[config.mk]
export PLATFORM = ihp-sg13g2
export DESIGN_NAME = slavefifo2b_mode_ctrl
export DESIGN_NICKNAME = d
export VERILOG_FILES = /design/src/rtl/slavefifo2b_pkg.sv /design/src/rtl/slavefifo2b_req_filter.sv /design/src/rtl/slavefifo2b_mode_ctrl.sv
export SDC_FILE = /design/constraint.sdc
export NUM_CORES = 1
export LEC_CHECK = 0
export BUFFER_PORTS_ARGS = -buffer_cell sg13g2_buf_1
export CAP_MARGIN = 15
export CELL_PAD_IN_SITES_DETAIL_PLACEMENT = 1
export CELL_PAD_IN_SITES_GLOBAL_PLACEMENT = 2
export CORE_MARGIN = 20
export CORE_UTILIZATION = 24
export CTS_BUF_LIST = sg13g2_buf_8
export DETAILED_ROUTE_END_ITERATION = 10
export GPL_TIMING_DRIVEN = 0
export PLACE_DENSITY = 0.89
export SLEW_MARGIN = 20
export SYNTH_ARGS = -nofsm -noshare
export SYNTH_HDL_FRONTEND = slang
export SYNTH_SLANG_ARGS = --single-unit
[constraint.sdc]
create_clock -name clk_100 -period 2.25 [get_ports clk_100]
set_input_delay 0.225 -clock clk_100 [delete_from_list [all_inputs] [get_ports clk_100]]
set_output_delay 0.225 -clock clk_100 [all_outputs]
set_load 0.005 [all_outputs]
[src/rtl/slavefifo2b_pkg.sv]
// Shared definitions for the FX3 Slave FIFO 2-bit mode controller.
// Holds the mode codes, the FSM state encoding, the FIFO address constants,
// and a helper that folds unsupported mode_req codes onto idle.
package slavefifo2b_pkg;

  localparam int DATA_W = 32;

  typedef enum logic [2:0] {
    MODE_IDLE = 3'd0,
    MODE_LB   = 3'd1,
    MODE_SIN  = 3'd2,
    MODE_SOUT = 3'd3,
    MODE_ZLP  = 3'd4
  } mode_e;

  typedef enum logic [1:0] {
    ST_IDLE   = 2'd0,
    ST_ACTIVE = 2'd1,
    ST_DRAIN  = 2'd2,
    ST_SWITCH = 2'd3
  } state_e;

  // Producer socket for FPGA writes, consumer socket for FPGA reads
  localparam logic [1:0] FADDR_PROD = 2'b00;
  localparam logic [1:0] FADDR_CONS = 2'b11;

  // Codes 5-7 have no generator behind them and are treated as idle
  function automatic mode_e sanitize_mode(input logic [2:0] code);
    mode_e m;
    case (code)
      3'd1:    m = MODE_LB;
      3'd2:    m = MODE_SIN;
      3'd3:    m = MODE_SOUT;
      3'd4:    m = MODE_ZLP;
      default: m = MODE_IDLE;
    endcase
    return m;
  endfunction

endpackage

[src/rtl/slavefifo2b_req_filter.sv]
// Request filter for the mode controller.
// Registers mode_req once (invalid codes folded to idle) and only reports a
// request once the registered value has held steady and differs from the
// currently granted mode.
// Ports:
//   i_clk, i_rst_n     clock, asynchronous active-low reset
//   i_mode_req         raw requested mode code
//   i_active_mode      currently granted mode
//   o_pending          one-cycle pulse: a new stable request was accepted
//   o_target           latest accepted mode (already valid in the pulse cycle)
module slavefifo2b_req_filter
  import slavefifo2b_pkg::*;
#(
  parameter int REQ_STABLE = 3
) (
  input  logic       i_clk,
  input  logic       i_rst_n,
  input  logic [2:0] i_mode_req,
  input  mode_e      i_active_mode,
  output logic       o_pending,
  output mode_e      o_target
);

  localparam int SW = (REQ_STABLE > 2) ? $clog2(REQ_STABLE) : 1;

  mode_e         r_req_q;
  mode_e         r_req_prev;
  mode_e         r_target;
  logic [SW-1:0] r_stab_cnt;
  logic          w_same;

  assign w_same = (r_req_q == r_req_prev) && (r_req_q != i_active_mode);

  // Pulse on the edge where the counter reaches REQ_STABLE-1; it then
  // saturates so a request that keeps holding is not re-announced.
  assign o_pending = w_same && (r_stab_cnt == SW'(REQ_STABLE - 2));

  // Bypass so the FSM can act on the target in the same cycle it is accepted
  assign o_target = o_pending ? r_req_q : r_target;

  always_ff @(posedge i_clk or negedge i_rst_n) begin
    if (!i_rst_n) begin
      r_req_q    <= MODE_IDLE;
      r_req_prev <= MODE_IDLE;
      r_target   <= MODE_IDLE;
      r_stab_cnt <= '0;
    end else begin
      r_req_q    <= sanitize_mode(i_mode_req);
      r_req_prev <= r_req_q;
      if (!w_same) begin
        r_stab_cnt <= '0;
      end else if (r_stab_cnt != SW'(REQ_STABLE - 1)) begin
        r_stab_cnt <= r_stab_cnt + SW'(1);
      end
      if (o_pending) begin
        r_target <= r_req_q;
      end
    end
  end

endmodule

[src/rtl/slavefifo2b_mode_ctrl.sv]
// Mode controller and GPIF II pin arbiter for the FX3 Slave FIFO 2-bit bus.
// Grants the single FPGA-side pin set to one traffic generator (loopback,
// stream-IN, stream-OUT, ZLP), drives each generator's mode_selected, and
// sequences ownership changes through DRAIN (bus quiet) and SWITCH (settle).
// Ports:
//   clk_100, reset_                 clock, asynchronous active-low reset
//   mode_req                        requested mode (5-7 treated as idle)
//   slwr_*/slrd_*/sloe_*/pktend_*   generator strobes, active-low
//   faddr_lb, data_*                generator address / write data
//   lb_sel..zlp_sel                 mode_selected to each generator
//   slwr_, slrd_, sloe_, pktend_    muxed bus strobes, active-low
//   faddr, data_out                 muxed FIFO address and write data
//   active_mode                     currently granted mode
//   busy                            high in DRAIN or SWITCH
module slavefifo2b_mode_ctrl
  import slavefifo2b_pkg::*;
#(
  parameter int QUIET_CYCLES  = 4,
  parameter int SETTLE_CYCLES = 8,
  parameter int REQ_STABLE    = 3
) (
  input  logic              clk_100,
  input  logic              reset_,
  input  logic [2:0]        mode_req,
  input  logic              slwr_lb_,
  input  logic              slwr_sin_,
  input  logic              slwr_zlp_,
  input  logic              slrd_lb_,
  input  logic              slrd_sout_,
  input  logic              sloe_lb_,
  input  logic              sloe_sout_,
  input  logic              pktend_lb_,
  input  logic              pktend_sin_,
  input  logic              pktend_zlp_,
  input  logic [1:0]        faddr_lb,
  input  logic [DATA_W-1:0] data_lb,
  input  logic [DATA_W-1:0] data_sin,
  input  logic [DATA_W-1:0] data_zlp,
  output logic              lb_sel,
  output logic              sin_sel,
  output logic              sout_sel,
  output logic              zlp_sel,
  output logic              slwr_,
  output logic              slrd_,
  output logic              sloe_,
  output logic              pktend_,
  output logic [1:0]        faddr,
  output logic [DATA_W-1:0] data_out,
  output logic [2:0]        active_mode,
  output logic              busy
);

  localparam int QW = (QUIET_CYCLES > 2)  ? $clog2(QUIET_CYCLES)  : 1;
  localparam int CW = (SETTLE_CYCLES > 2) ? $clog2(SETTLE_CYCLES) : 1;

  state_e            r_state;
  state_e            w_state_nxt;
  mode_e             r_active_mode;
  logic [QW-1:0]     r_quiet_cnt;
  logic [CW-1:0]     r_set_cnt;
  logic [1:0]        r_faddr_last;

  logic              w_pending;
  mode_e             w_target;
  logic              w_quiet;
  logic              w_quiet_done;
  logic              w_settle_done;
  logic              w_enter_switch;

  logic              w_slwr;
  logic              w_slrd;
  logic              w_sloe;
  logic              w_pktend;
  logic [1:0]        w_faddr;
  logic [DATA_W-1:0] w_data;
  logic [3:0]        w_sel;

  slavefifo2b_req_filter #(
    .REQ_STABLE (REQ_STABLE)
  ) u_req_filter (
    .i_clk         (clk_100),
    .i_rst_n       (reset_),
    .i_mode_req    (mode_req),
    .i_active_mode (r_active_mode),
    .o_pending     (w_pending),
    .o_target      (w_target)
  );

  // sloe_ is not a bus-driving strobe, so it does not block the drain
  assign w_quiet = slwr_lb_ & slwr_sin_ & slwr_zlp_ & slrd_lb_ & slrd_sout_ &
                   pktend_lb_ & pktend_sin_ & pktend_zlp_;

  assign w_quiet_done  = (r_state == ST_DRAIN) && w_quiet &&
                         (r_quiet_cnt == QW'(QUIET_CYCLES - 1));
  assign w_settle_done = (r_state == ST_SWITCH) &&
                         (r_set_cnt == CW'(SETTLE_CYCLES - 1));

  always_ff @(posedge clk_100 or negedge reset_) begin
    if (!reset_) begin
      r_state <= ST_IDLE;
    end else begin
      r_state <= w_state_nxt;
    end
  end

  // A request accepted after SWITCH entry leaves target != active_mode at
  // the end of settling; the FSM then restarts SWITCH with the new target.
  always_comb begin
    w_state_nxt    = r_state;
    w_enter_switch = 1'b0;
    case (r_state)
      ST_IDLE: begin
        if (w_pending) begin
          w_state_nxt    = ST_SWITCH;
          w_enter_switch = 1'b1;
        end
      end
      ST_ACTIVE: begin
        if (w_pending) begin
          w_state_nxt = ST_DRAIN;
        end
      end
      ST_DRAIN: begin
        if (w_quiet_done) begin
          w_state_nxt    = ST_SWITCH;
          w_enter_switch = 1'b1;
        end
      end
      ST_SWITCH: begin
        if (w_settle_done) begin
          if (w_target != r_active_mode) begin
            w_enter_switch = 1'b1;
          end else if (w_target == MODE_IDLE) begin
            w_state_nxt = ST_IDLE;
          end else begin
            w_state_nxt = ST_ACTIVE;
          end
        end
      end
      default: w_state_nxt = ST_IDLE;
    endcase
  end

  always_ff @(posedge clk_100 or negedge reset_) begin
    if (!reset_) begin
      r_active_mode <= MODE_IDLE;
      r_quiet_cnt   <= '0;
      r_set_cnt     <= '0;
      r_faddr_last  <= '0;
    end else begin
      if (w_enter_switch) begin
        r_active_mode <= w_target;
      end
      if ((r_state == ST_DRAIN) && w_quiet && !w_quiet_done) begin
        r_quiet_cnt <= r_quiet_cnt + QW'(1);
      end else begin
        r_quiet_cnt <= '0;
      end
      if ((r_state == ST_SWITCH) && !w_settle_done) begin
        r_set_cnt <= r_set_cnt + CW'(1);
      end else begin
        r_set_cnt <= '0;
      end
      // Remembers the last driven address so faddr holds outside ACTIVE
      r_faddr_last <= w_faddr;
    end
  end

  always_comb begin
    w_sel    = 4'b0000;
    w_slwr   = 1'b1;
    w_slrd   = 1'b1;
    w_sloe   = 1'b1;
    w_pktend = 1'b1;
    w_data   = '0;
    w_faddr  = r_faddr_last;
    if (r_state == ST_ACTIVE) begin
      case (r_active_mode)
        MODE_LB: begin
          w_sel    = 4'b0001;
          w_slwr   = slwr_lb_;
          w_slrd   = slrd_lb_;
          w_sloe   = sloe_lb_;
          w_pktend = pktend_lb_;
          w_data   = data_lb;
          w_faddr  = faddr_lb;
        end
        MODE_SIN: begin
          w_sel    = 4'b0010;
          w_slwr   = slwr_sin_;
          w_pktend = pktend_sin_;
          w_data   = data_sin;
          w_faddr  = FADDR_PROD;
        end
        MODE_SOUT: begin
          w_sel    = 4'b0100;
          w_slrd   = slrd_sout_;
          w_sloe   = sloe_sout_;
          w_faddr  = FADDR_CONS;
        end
        MODE_ZLP: begin
          w_sel    = 4'b1000;
          w_slwr   = slwr_zlp_;
          w_pktend = pktend_zlp_;
          w_data   = data_zlp;
          w_faddr  = FADDR_PROD;
        end
        default: ;
      endcase
    end
  end

  assign lb_sel      = w_sel[0];
  assign sin_sel     = w_sel[1];
  assign sout_sel    = w_sel[2];
  assign zlp_sel     = w_sel[3];
  // FX3 drives the data bus while sloe_ is low, so a write then would contend
  assign slwr_       = w_slwr | ~w_sloe;
  assign slrd_       = w_slrd;
  assign sloe_       = w_sloe;
  assign pktend_     = w_pktend;
  assign faddr       = w_faddr;
  assign data_out    = w_data;
  assign active_mode = r_active_mode;
  assign busy        = (r_state == ST_DRAIN) || (r_state == ST_SWITCH);

endmodule

==> results of run 1 <==
-- worst max path at each step --
| stage | endpoint | startpoint | slack (ns) |
|---|---|---|---|
| 4_1_cts | data_out[17] | r_state[0] | 0.08 |
| 2_1_floorplan | active_mode[2] | u_req_filter.r_req_q[1] | 0.89 |
| 5_1_grt | slwr_ | active_mode[0] | 0.11 |
| 6_report | data_out[17] | active_mode[0] | 0.27 |
| 3_3_place_gp | data_out[24] | r_state[0] | 0.52 |
| 3_5_place_dp | data_out[17] | r_state[0] | 0.24 |
-- flip-flops by register name, indices dropped and copies added, names as in the netlist --
signal	cells
active_mode	3
r_faddr_last	2
r_quiet_cnt	2
r_set_cnt	3
r_state	2
u_req_filter.r_req_prev	3
u_req_filter.r_req_q	3
u_req_filter.r_stab_cnt	2
u_req_filter.r_target	3
-- logic make-up after synthesis --
family                 Yosys count  share of synthesized area, %
multiplexers                     5                          2.74
flip-flops                      23                          34.1
buffers and inverters           18                          4.17
AND/OR/NAND/NOR                127                          31.7
XOR/XNOR                        14                          6.15
AO/OA/AOI/OAI                   67                          21.1
-- cell usage after synthesis, drive strengths merged --
library cell	number	area share [%]
and2	2	0.55
a221oi	4	1.8
xnor2	8	3.5
nor2b	10	2.7
buf	15	3.7
nand2b	13	3.6
nor3	5	1.4
mux2	5	2.7
nor2	18	4.1
a21oi	9	2.6
xor2	6	2.6
nand3	6	1.6
nor4	1	0.33
nand4	4	1.3
o21ai	18	4.9
and3	1	0.38
inv	3	0.49
or2	1	0.27
a22oi	36	12
or3	1	0.44
nand2	62	14
and4	3	1.3
dfrbpq	23	34
-- layout make-up --
| type | instances | area [sq um] | area share (%) |
|---|---|---|---|
| multi-input cells | 213 | 2050 | 43.6 |
| repair buffers | 175 | 1270 | 27.0 |
| flip-flops and latches | 23 | 1130 | 23.9 |
| plain buffers | 15 | 122 | 2.58 |
| clock buffers | 5 | 118 | 2.50 |
| inverters | 3 | 16.3 | 0.347 |
| clock inverters | 1 | 5.44 | 0.116 |
-- worst reg2reg max path: cells and delay by family, from the launching register on --
kind             cells  stage delay [ns]
flip-flops           1             0.27
AO/OA/AOI/OAI        3             0.41
multiplexers         1             0.18
XOR/XNOR             1             0.18
AND/OR/NAND/NOR      2             0.45
-- report_power, final --
group / switching [uW] / total (uW) / internal (uW)
Sequential: 41.7 / 702 / 660
Combinational: 218 / 374 / 156
Clock: 99.5 / 265 / 165
Total: 359 / 1340 / 981
-- stage by stage --
stage          total power [uW]  instances  util (%)  instance area, sq um
4_1_cts                    1350        435      35.4                  4700
3_5_place_dp               1080        429      34.5                  4580
6_report                   1340        435      35.5                  4710
2_1_floorplan               915        254         -                  3310
3_3_place_gp               1060        412      33.5                  4450
5_1_grt                    1410        435      35.5                  4710
-- per-layer routing --
layer	vias to the layer above	wire length (um)	track usage, %
Metal5	-	0	0
Metal4	0	103	0
Metal1	1284	-	-
Metal3	26	6330	10.9
Metal2	1091	6670	16.5
==> flow_results.xml, run 1 <==
<?xml version="1.0" encoding="UTF-8"?>
<metrics>
  <group name="clocking">
    <metric name="worstSkewPairLatency" unit="ns">0.14</metric>
    <metric name="cts_made_buffers" unit="">5</metric>
    <metric name="numClockSinks" unit="">23</metric>
    <metric name="postCtsSetupRepairBufs" unit="">0</metric>
    <metric name="cts-htree-levels" unit="">2</metric>
    <metric name="hold_buffers" unit="">0</metric>
    <metric name="tritoncts" unit="">built</metric>
    <metric name="buffers_from_clock_root_to_sink_at_most" unit="">2</metric>
    <metric name="cts-resized-gates" unit="">0</metric>
    <metric name="clock_tree.root_cell" unit="">sg13g2_buf_8</metric>
    <metric name="cts_clk_pin_slew_worst_paths" unit="ns">0.03</metric>
  </group>
  <group name="timing">
    <metric name="maxClockFrequency" unit="GHz">0.505</metric>
    <metric name="setup_slack" unit="ns">0.270</metric>
    <metric name="hold_viol_final" unit="">0</metric>
    <metric name="min_period" unit="ns">1.98</metric>
    <metric name="worst_slew_margin_rel" unit="%">87.4</metric>
    <metric name="worstMarginPinSlew" unit="ns">0.315</metric>
    <metric name="setup_tns" unit="ns">0</metric>
    <metric name="timing.clock.skew" unit="ns">0.00121</metric>
    <metric name="rsz0062_at_grt" unit="">false</metric>
    <metric name="fanout_violations" unit="">0</metric>
    <metric name="min_period_over_period" unit="%">88.0</metric>
    <metric name="finalSetupViolCount" unit="">0</metric>
    <metric name="final-max-slew-violation-count" unit="">0</metric>
    <metric name="hold_ws" unit="ns">0.211</metric>
  </group>
  <group name="synthesis">
    <metric name="synthesis.instances" unit="">254</metric>
    <metric name="postSynthAreaPerCell" unit="sq um">13.0</metric>
    <metric name="synth_nets" unit="">367</metric>
    <metric name="syn_area" unit="sq um">3310</metric>
    <metric name="netlist-cell-type-count" unit="">28</metric>
    <metric name="yosys_register_bits" unit="">23</metric>
    <metric name="ys_warn_count" unit="">1</metric>
    <metric name="synth.yosys.seq_area_share" unit="%">34.1</metric>
  </group>
  <group name="worst_setup_path">
    <metric name="worst_r2r_startpoint" unit="">u_req_filter.r_req_q[2]</metric>
    <metric name="crit_path_max_incr_delay" unit="ns">0.27</metric>
    <metric name="cp.arrival" unit="ns">1.76</metric>
    <metric name="path_common_cell" unit="">sg13g2_buf_1</metric>
    <metric name="cpLargestDelayFamily" unit="">buffers and inverters</metric>
    <metric name="timing.critical_path.fanout_max" unit="">8</metric>
    <metric name="critPathSlowestCell" unit="">sg13g2_nor2b_1</metric>
    <metric name="register_to_register_path_setup_slack" unit="ns">0.63</metric>
    <metric name="critical_path_cell_count" unit="">11</metric>
    <metric name="crit_path_start_kind" unit="">flip-flop</metric>
    <metric name="timing_worst_setup_path_type" unit="">reg -&gt; out</metric>
    <metric name="worst-endpoint-required" unit="ns">2.03</metric>
    <metric name="r2r_end" unit="">active_mode[1]</metric>
    <metric name="crit_buf_inv" unit="">6</metric>
    <metric name="path_cells" unit="">buf_2 -&gt; buf_1 -&gt; nor2b_1 -&gt; nor2b_1 -&gt; and2_1 -&gt; buf_1 -&gt; buf_1 -&gt; buf_1 -&gt; a22oi_1 -&gt; nand2_1 -&gt; buf_1</metric>
    <metric name="end_kind" unit="">output pin</metric>
    <metric name="reg2regPathDepth" unit="">7</metric>
  </group>
  <group name="layout">
    <metric name="fillCellCount" unit="">1052</metric>
    <metric name="antenna-diode-count" unit="">0</metric>
    <metric name="net_count_reported_at_finish" unit="">549</metric>
    <metric name="layout_commonest_cell" unit="">sg13g2_buf_1</metric>
    <metric name="drive_above_1_share" unit="%">3.45</metric>
    <metric name="layout-area-overhead-vs-synth" unit="%">42.4</metric>
    <metric name="final_cell_mix" unit="">186 x sg13g2_buf_1, 61 x sg13g2_nand2_1, 36 x sg13g2_a22oi_1</metric>
  </group>
  <group name="floorplanning">
    <metric name="die_span_y" unit="um">157</metric>
    <metric name="std_cell_rows" unit="">30</metric>
    <metric name="initial_core_util" unit="%">24.9</metric>
    <metric name="pin_count" unit="">159</metric>
    <metric name="tapCellCount" unit="">0</metric>
    <metric name="placeableCoreArea" unit="sq um">13300</metric>
    <metric name="area_of_the_die" unit="sq um">24800</metric>
    <metric name="die_width" unit="um">157</metric>
  </group>
  <group name="global_route">
    <metric name="number_of_antenna_violations_at_the_first_check_in_global_routing" unit="">0</metric>
    <metric name="vias_in_the_first_global_route" unit="">2455</metric>
    <metric name="grtUsageTotal" unit="%">6.69</metric>
    <metric name="grt-ovfl-total" unit="">0</metric>
    <metric name="largest_net_degree_at_the_start_of_global_routing" unit="">9</metric>
    <metric name="global_route_wire_length_before_repair" unit="um">18400</metric>
  </group>
  <group name="min_path">
    <metric name="timing.hold.worst_path_depth" unit="">2</metric>
    <metric name="min-delay-path-class" unit="">in -&gt; reg</metric>
    <metric name="worstHoldEndpoint" unit="">u_req_filter.r_req_q[2]</metric>
    <metric name="min_from" unit="">mode_req[1]</metric>
  </group>
  <group name="routing">
    <metric name="drcViolationCount" unit="">0</metric>
    <metric name="detailedRoute.firstIterationViolations" unit="">106</metric>
    <metric name="drt.antenna.violating_nets" unit="">0</metric>
    <metric name="overall_via_count_from_detail_route" unit="">2401</metric>
    <metric name="totalWireLength" unit="um">13100</metric>
    <metric name="post_drt_via_cell_ratio" unit="">5.52</metric>
    <metric name="drtPass1Iterations" unit="">4</metric>
    <metric name="wirelength_per_cell" unit="um">30.1</metric>
  </group>
  <group name="pwr">
    <metric name="total_leakage_power" unit="uW">0.509</metric>
    <metric name="vdd_drop_max" unit="V">0.00250</metric>
    <metric name="power.density_cell_area" unit="nW/um^2">285</metric>
  </group>
  <group name="placed_design">
    <metric name="place_worst_setup_slack" unit="ns">0.240</metric>
    <metric name="dp_hpwl" unit="um">11800</metric>
    <metric name="globalplace.congestion" unit="">0.499</metric>
    <metric name="port_buffers" unit="">158</metric>
  </group>
  <group name="outcome">
    <metric name="status" unit="">finished clean</metric>
  </group>
  <group name="flow_run">
    <metric name="drv_cap" unit="">0</metric>
  </group>
</metrics>
Note: power is estimated with default switching activity, not from simulation.
==> run 2: changes to the inputs <==
--- a/config.mk
+++ b/config.mk
@@ -6,14 +6,13 @@
 export NUM_CORES = 1
 export LEC_CHECK = 0
 export BUFFER_PORTS_ARGS = -buffer_cell sg13g2_buf_1
-export CAP_MARGIN = 15
+export CAP_MARGIN = 25
 export CELL_PAD_IN_SITES_DETAIL_PLACEMENT = 1
 export CELL_PAD_IN_SITES_GLOBAL_PLACEMENT = 2
 export CORE_MARGIN = 20
 export CORE_UTILIZATION = 24
 export CTS_BUF_LIST = sg13g2_buf_8
 export DETAILED_ROUTE_END_ITERATION = 10
-export GPL_TIMING_DRIVEN = 0
 export PLACE_DENSITY = 0.89
 export SLEW_MARGIN = 20
 export SYNTH_ARGS = -nofsm -noshare
==> flow_results.xml, run 2 (synthesized netlist as in run 1, its figures left out) <==
<?xml version="1.0" encoding="UTF-8"?>
<metrics>
  <group name="global_route">
    <metric name="metal4_usage" unit="%">0</metric>
    <metric name="grt-ovfl-total" unit="">0</metric>
    <metric name="number_of_antenna_violations_at_the_first_check_in_global_routing" unit="">0</metric>
    <metric name="global_route.usage.metal3" unit="%">10.6</metric>
    <metric name="vias_in_the_first_global_route" unit="">2454</metric>
    <metric name="global_route_wire_length_before_repair" unit="um">17900</metric>
    <metric name="largest_net_degree_at_the_start_of_global_routing" unit="">9</metric>
    <metric name="metal2_global_route_usage" unit="%">16.4</metric>
    <metric name="grtUsageTotal" unit="%">6.59</metric>
    <metric name="globalRoute.busiestLayer" unit="">Metal2</metric>
  </group>
  <group name="clocking">
    <metric name="worstSkewPairLatency" unit="ns">0.14</metric>
    <metric name="cts_clk_pin_slew_worst_paths" unit="ns">0.03</metric>
    <metric name="cts-resized-gates" unit="">0</metric>
    <metric name="cts_made_buffers" unit="">5</metric>
    <metric name="clock_tree.root_cell" unit="">sg13g2_buf_8</metric>
    <metric name="numClockSinks" unit="">23</metric>
    <metric name="cts-htree-levels" unit="">2</metric>
    <metric name="tritoncts" unit="">built</metric>
    <metric name="hold_buffers" unit="">0</metric>
    <metric name="postCtsSetupRepairBufs" unit="">0</metric>
    <metric name="buffers_from_clock_root_to_sink_at_most" unit="">2</metric>
  </group>
  <group name="worst_setup_path">
    <metric name="timing_worst_setup_path_type" unit="">reg -&gt; out</metric>
    <metric name="r2r_end" unit="">active_mode[2]</metric>
    <metric name="cp.arrival" unit="ns">1.61</metric>
    <metric name="register_to_register_path_setup_slack" unit="ns">0.60</metric>
    <metric name="timing.critical_path.fanout_max" unit="">8</metric>
    <metric name="critPathSlowestCell" unit="">sg13g2_dfrbpq_1</metric>
    <metric name="crit_path_max_incr_delay" unit="ns">0.25</metric>
    <metric name="reg2regPathDepth" unit="">8</metric>
    <metric name="path_common_cell" unit="">sg13g2_buf_1</metric>
    <metric name="crit_path_start_kind" unit="">flip-flop</metric>
    <metric name="end_kind" unit="">output pin</metric>
    <metric name="worstSetupStartpoint" unit="">active_mode[2]</metric>
    <metric name="path_cells" unit="">nor2b_1 -&gt; nor2b_1 -&gt; and2_1 -&gt; buf_1 -&gt; buf_1 -&gt; a22oi_1 -&gt; nand2_1 -&gt; buf_1</metric>
    <metric name="worst-endpoint-required" unit="ns">2.03</metric>
    <metric name="endpoint" unit="">data_out[24]</metric>
    <metric name="worst_r2r_startpoint" unit="">active_mode[2]</metric>
  </group>
  <group name="placed_design">
    <metric name="globalplace.congestion" unit="">0.503</metric>
    <metric name="dp_hpwl" unit="um">11300</metric>
    <metric name="port_buffers" unit="">158</metric>
    <metric name="placement.cell_area" unit="sq um">4490</metric>
  </group>
  <group name="floorplanning">
    <metric name="placeableCoreArea" unit="sq um">13300</metric>
    <metric name="initial_core_util" unit="%">24.9</metric>
    <metric name="tapCellCount" unit="">0</metric>
    <metric name="die_span_y" unit="um">157</metric>
    <metric name="area_of_the_die" unit="sq um">24800</metric>
    <metric name="std_cell_rows" unit="">30</metric>
    <metric name="pin_count" unit="">159</metric>
    <metric name="die_width" unit="um">157</metric>
  </group>
  <group name="timing">
    <metric name="hold_viol_final" unit="">0</metric>
    <metric name="finalSetupViolCount" unit="">0</metric>
    <metric name="setup_tns" unit="ns">0</metric>
    <metric name="timing.clock.skew" unit="ns">0.00194</metric>
    <metric name="worstMarginPinSlew" unit="ns">0.371</metric>
    <metric name="min_period" unit="ns">1.84</metric>
    <metric name="maxClockFrequency" unit="GHz">0.544</metric>
    <metric name="min_period_over_period" unit="%">81.7</metric>
    <metric name="worst_slew_margin_rel" unit="%">85.2</metric>
    <metric name="final-max-slew-violation-count" unit="">0</metric>
    <metric name="hold_ws" unit="ns">0.206</metric>
    <metric name="fanout_violations" unit="">0</metric>
    <metric name="rsz0062_at_grt" unit="">false</metric>
  </group>
  <group name="routing">
    <metric name="metal2_length" unit="um">6370</metric>
    <metric name="detailedRoute.firstIterationViolations" unit="">98</metric>
    <metric name="wirelength_per_cell" unit="um">30.0</metric>
    <metric name="drtPass1Iterations" unit="">4</metric>
    <metric name="post_drt_via_cell_ratio" unit="">5.56</metric>
    <metric name="detailroute.wirelength.metal4" unit="um">221</metric>
    <metric name="overall_via_count_from_detail_route" unit="">2365</metric>
    <metric name="drcViolationCount" unit="">0</metric>
    <metric name="drt.antenna.violating_nets" unit="">0</metric>
    <metric name="totalWireLength" unit="um">12800</metric>
    <metric name="dr_wl_metal3" unit="um">6160</metric>
  </group>
  <group name="layout">
    <metric name="stdcell_area" unit="sq um">4620</metric>
    <metric name="layout-area-overhead-vs-synth" unit="%">39.6</metric>
    <metric name="layout_commonest_cell" unit="">sg13g2_buf_1</metric>
    <metric name="antenna-diode-count" unit="">0</metric>
    <metric name="drive_above_1_share" unit="%">2.35</metric>
    <metric name="net_count_reported_at_finish" unit="">539</metric>
    <metric name="final_cell_mix" unit="">179 x sg13g2_buf_1, 61 x sg13g2_nand2_1, 36 x sg13g2_a22oi_1</metric>
  </group>
  <group name="flow_run">
    <metric name="drv_cap" unit="">0</metric>
  </group>
  <group name="min_path">
    <metric name="timing.hold.worst_path_depth" unit="">2</metric>
    <metric name="min-delay-path-class" unit="">in -&gt; reg</metric>
  </group>
  <group name="pwr">
    <metric name="vdd_drop_max" unit="V">0.00362</metric>
    <metric name="power.density_cell_area" unit="nW/um^2">289</metric>
    <metric name="total_leakage_power" unit="uW">0.509</metric>
  </group>
  <group name="outcome">
    <metric name="status" unit="">finished clean</metric>
  </group>
</metrics>
-- run 2: per-stage QoR --
stage          setup slack (ns)  util (%)  total power, uW  std cells
2_1_floorplan             0.890         -              915        254
3_3_place_gp              0.646      33.8             1060        419
3_5_place_dp              0.552      33.8             1080        419
4_1_cts                   0.388      34.8             1340        425
5_1_grt                   0.235      34.8             1400        425
6_report                  0.413      34.8             1340        425
-- run 2: final cells by class --
type	count	area, sq um
sequential	23	1130
timing repair buffer	180	1310
clock buffer	5	118
multi-input combinational	213	2040
clock inverter	1	5.44
inverter	3	16.3
fill	1064	8660
-- run 2: how the worst min path moves through the flow --
stage / startpoint / end
floorplan: u_req_filter.r_req_q[0] / u_req_filter.r_req_prev[0]
global placement: u_req_filter.r_req_q[0] / u_req_filter.r_req_prev[0]
detailed placement: u_req_filter.r_req_q[0] / u_req_filter.r_req_prev[0]
CTS: mode_req[1] / u_req_filter.r_req_q[2]
global route: mode_req[1] / u_req_filter.r_req_q[2]
finish: mode_req[1] / u_req_filter.r_req_q[2]
-- run 2: layer usage --
layer	vias up	part of all wire, %
Metal3	35	48
Metal2	1066	50
Metal5	-	0
Metal4	0	1.7
Metal1	1264	-
-- run 2: where the power goes --
part           internal (uW)  switching (uW)
logic                    153             214
clock network            165            99.9
registers                660            42.6
total                    978             357
-- run 2: critical path, delay by kind of cell, from the launching register on --
family	cells	cell delay (ns)
buf+inv	3	0.42
simple gates	4	0.70
flops	1	0.25
compound gates	1	0.10
==> run 3: changes to the inputs <==
--- a/config.mk
+++ b/config.mk
@@ -5,15 +5,16 @@
 export SDC_FILE = /design/constraint.sdc
 export NUM_CORES = 1
 export LEC_CHECK = 0
+export ABC_AREA = 1
 export BUFFER_PORTS_ARGS = -buffer_cell sg13g2_buf_1
 export CAP_MARGIN = 25
 export CELL_PAD_IN_SITES_DETAIL_PLACEMENT = 1
 export CELL_PAD_IN_SITES_GLOBAL_PLACEMENT = 2
 export CORE_MARGIN = 20
-export CORE_UTILIZATION = 24
+export CORE_UTILIZATION = 22
 export CTS_BUF_LIST = sg13g2_buf_8
 export DETAILED_ROUTE_END_ITERATION = 10
-export PLACE_DENSITY = 0.89
+export PLACE_DENSITY = 0.85
 export SLEW_MARGIN = 20
 export SYNTH_ARGS = -nofsm -noshare
 export SYNTH_HDL_FRONTEND = slang
==> constraint.sdc (replaced) <==
create_clock -name clk_100 -period 1.8 [get_ports clk_100]
set_input_delay 0.18 -clock clk_100 [delete_from_list [all_inputs] [get_ports clk_100]]
set_output_delay 0.18 -clock clk_100 [all_outputs]
set_load 0.005 [all_outputs]
==> flow_results.xml, run 3 <==
<?xml version="1.0" encoding="UTF-8"?>
<metrics>
  <group name="timing">
    <metric name="worstMarginPinSlew" unit="ns">0.225</metric>
    <metric name="maxClockFrequency" unit="GHz">0.632</metric>
    <metric name="hold_ws" unit="ns">0.166</metric>
    <metric name="final-max-slew-violation-count" unit="">0</metric>
    <metric name="rsz0062_at_grt" unit="">false</metric>
    <metric name="min_period" unit="ns">1.58</metric>
    <metric name="worst_slew_margin_rel" unit="%">91.0</metric>
    <metric name="fanout_violations" unit="">0</metric>
    <metric name="finalSetupViolCount" unit="">0</metric>
    <metric name="setup_tns" unit="ns">0</metric>
    <metric name="min_period_over_period" unit="%">87.9</metric>
    <metric name="hold_viol_final" unit="">0</metric>
    <metric name="timing.clock.skew" unit="ns">0.00154</metric>
  </group>
  <group name="synthesis">
    <metric name="synth_nets" unit="">403</metric>
    <metric name="synth_top_area_cell" unit="">sg13g2_dfrbpq_1</metric>
    <metric name="synthesis.instances" unit="">290</metric>
    <metric name="leading_cell_types_by_count_after_synthesis" unit="">96 x sg13g2_nand2_1, 38 x sg13g2_nand3_1, 33 x sg13g2_inv_1</metric>
    <metric name="netlist-cell-type-count" unit="">23</metric>
    <metric name="ys_dominant_reg_cell" unit="">sg13g2_dfrbpq_1</metric>
    <metric name="postSynthAreaPerCell" unit="sq um">11.5</metric>
    <metric name="syn_area" unit="sq um">3330</metric>
    <metric name="synth.yosys.seq_area_share" unit="%">33.8</metric>
    <metric name="synth_area_leaders" unit="">sg13g2_dfrbpq_1 34%, sg13g2_nand2_1 21%, sg13g2_nand3_1 10%</metric>
    <metric name="yosys_register_bits" unit="">23</metric>
    <metric name="ys_warn_count" unit="">1</metric>
    <metric name="yosysTopAreaCellShare" unit="%">33.8</metric>
    <metric name="synth.most_common_cell" unit="">sg13g2_nand2_1</metric>
  </group>
  <group name="routing">
    <metric name="drt.antenna.violating_nets" unit="">0</metric>
    <metric name="totalWireLength" unit="um">12700</metric>
    <metric name="wirelength_per_cell" unit="um">27.2</metric>
    <metric name="overall_via_count_from_detail_route" unit="">2447</metric>
    <metric name="post_drt_via_cell_ratio" unit="">5.24</metric>
    <metric name="detailedRoute.firstIterationViolations" unit="">111</metric>
    <metric name="drcViolationCount" unit="">0</metric>
    <metric name="drtPass1Iterations" unit="">5</metric>
  </group>
  <group name="pwr">
    <metric name="total_leakage_power" unit="uW">0.568</metric>
    <metric name="power" unit="uW">2000</metric>
    <metric name="power.density_cell_area" unit="nW/um^2">426</metric>
    <metric name="vdd_drop_max" unit="V">0.00522</metric>
  </group>
  <group name="clocking">
    <metric name="hold_buffers" unit="">0</metric>
    <metric name="cts-resized-gates" unit="">0</metric>
    <metric name="postCtsSetupRepairBufs" unit="">0</metric>
    <metric name="tritoncts" unit="">built</metric>
    <metric name="cts_made_buffers" unit="">5</metric>
    <metric name="cts_clk_pin_slew_worst_paths" unit="ns">0.03</metric>
    <metric name="worstSkewPairLatency" unit="ns">0.14</metric>
    <metric name="numClockSinks" unit="">23</metric>
    <metric name="cts-htree-levels" unit="">2</metric>
    <metric name="clock_tree.root_cell" unit="">sg13g2_buf_8</metric>
    <metric name="buffers_from_clock_root_to_sink_at_most" unit="">2</metric>
  </group>
  <group name="layout">
    <metric name="drive_above_1_share" unit="%">4.07</metric>
    <metric name="layout-area-overhead-vs-synth" unit="%">40.8</metric>
    <metric name="net_count_reported_at_finish" unit="">581</metric>
    <metric name="antenna-diode-count" unit="">0</metric>
    <metric name="final_core_util" unit="%">32.6</metric>
    <metric name="stdcell_area" unit="sq um">4690</metric>
    <metric name="final_cell_mix" unit="">181 x sg13g2_buf_1, 96 x sg13g2_nand2_1, 38 x sg13g2_nand3_1</metric>
    <metric name="layout_commonest_cell" unit="">sg13g2_buf_1</metric>
  </group>
  <group name="worst_setup_path">
    <metric name="worst-endpoint-required" unit="ns">1.62</metric>
    <metric name="end_kind" unit="">output pin</metric>
    <metric name="worstSetupStartpoint" unit="">active_mode[0]</metric>
    <metric name="timing.critical_path.fanout_max" unit="">7</metric>
    <metric name="timing_worst_setup_path_type" unit="">reg -&gt; out</metric>
    <metric name="cp.arrival" unit="ns">1.40</metric>
    <metric name="crit_path_start_kind" unit="">flip-flop</metric>
    <metric name="reg2regPathDepth" unit="">13</metric>
    <metric name="worst_r2r_startpoint" unit="">active_mode[0]</metric>
  </group>
  <group name="floorplanning">
    <metric name="std_cell_rows" unit="">31</metric>
    <metric name="die_span_y" unit="um">163</metric>
    <metric name="tapCellCount" unit="">0</metric>
    <metric name="die_width" unit="um">163</metric>
    <metric name="placeableCoreArea" unit="sq um">14400</metric>
    <metric name="area_of_the_die" unit="sq um">26600</metric>
    <metric name="initial_core_util" unit="%">23.1</metric>
    <metric name="pin_count" unit="">159</metric>
  </group>
  <group name="outcome">
    <metric name="status" unit="">finished clean</metric>
  </group>
  <group name="global_route">
    <metric name="grt-ovfl-total" unit="">0</metric>
    <metric name="number_of_antenna_violations_at_the_first_check_in_global_routing" unit="">0</metric>
    <metric name="global_route_wire_length_before_repair" unit="um">19300</metric>
    <metric name="vias_in_the_first_global_route" unit="">2693</metric>
    <metric name="grtUsageTotal" unit="%">6.51</metric>
    <metric name="largest_net_degree_at_the_start_of_global_routing" unit="">9</metric>
  </group>
  <group name="min_path">
    <metric name="min_from" unit="">mode_req[1]</metric>
    <metric name="timing.hold.worst_path_depth" unit="">2</metric>
    <metric name="min-delay-path-class" unit="">in -&gt; reg</metric>
  </group>
  <group name="placed_design">
    <metric name="dp_hpwl" unit="um">11300</metric>
    <metric name="port_buffers" unit="">158</metric>
    <metric name="placement.cell_area" unit="sq um">4570</metric>
    <metric name="globalplace.congestion" unit="">0.625</metric>
  </group>
  <group name="flow_run">
    <metric name="drv_cap" unit="">0</metric>
  </group>
</metrics>
[run 3: changes by cell type after synthesis, sizes merged, moves of 5 or more]
| cell | delta |
|---|---|
| a22oi | -23 |
| inv | +31 |
| mux2 | -5 |
| o21ai | -6 |
| nand2b | -10 |
| nand2 | +43 |
| nand3 | +32 |
| xor2 | -6 |
[run 3: power breakdown]
part | switching (uW) | internal [uW]
Sequential | 69.5 | 868
Combinational | 444 | 290
Clock | 121 | 206
[run 3: worst paths after layout]
| check | endpoint | slack [ns] |
|---|---|---|
| worst max-delay path | slwr_ | 0.22 |
| worst min-delay path | u_req_filter.r_req_q[2] | 0.17 |
| worst min register to register | u_req_filter.r_req_prev[2] | 0.26 |
| min in group asynchronous | u_req_filter.r_target[2] | 0.36 |
| worst max register to register | active_mode[1] | 0.23 |
| max in group asynchronous | r_faddr_last[1] | 1.04 |
[run 3: cells by family after synthesis]
family,synth area share (%)
simple gates,43.4
compound gates,11.5
buf+inv,8.72
xor+xnor,2.61
flops,33.8
[run 3: metrics by stage]
stage | instances | worst slack (ns)
2_1_floorplan | 290 | 0.583
3_3_place_gp | 461 | 0.238
3_5_place_dp | 461 | 0.176
4_1_cts | 467 | 0.00933
5_1_grt | 467 | 0.00919
6_report | 467 | 0.218
[run 3: layout make-up]
class | count | area, sq um
clock buffer | 5 | 118
clock inverter | 1 | 5.44
sequential | 23 | 1130
multi-input combinational | 222 | 1920
timing repair buffer | 182 | 1340
inverter | 34 | 187
fill | 1193 | 9710
[run 3: worst max-delay path: stages (launching register included)]
cell and delay, ns:
sg13g2_dfrbpq_1 0.27, sg13g2_inv_1 0.09, sg13g2_nor2_1 0.11, sg13g2_nand2_1 0.17
sg13g2_nor2_2 0.19, sg13g2_inv_1 0.12, sg13g2_nand3_1 0.11, sg13g2_nand3_1 0.10
sg13g2_buf_1 0.11
[run 3: metal layers]
metal	track usage [%]	share of wire, %	routed length (um)
Metal5	0	0.055	7
Metal2	16.3	53	6700
Metal4	0	0.83	105
Metal3	10.4	46	5870
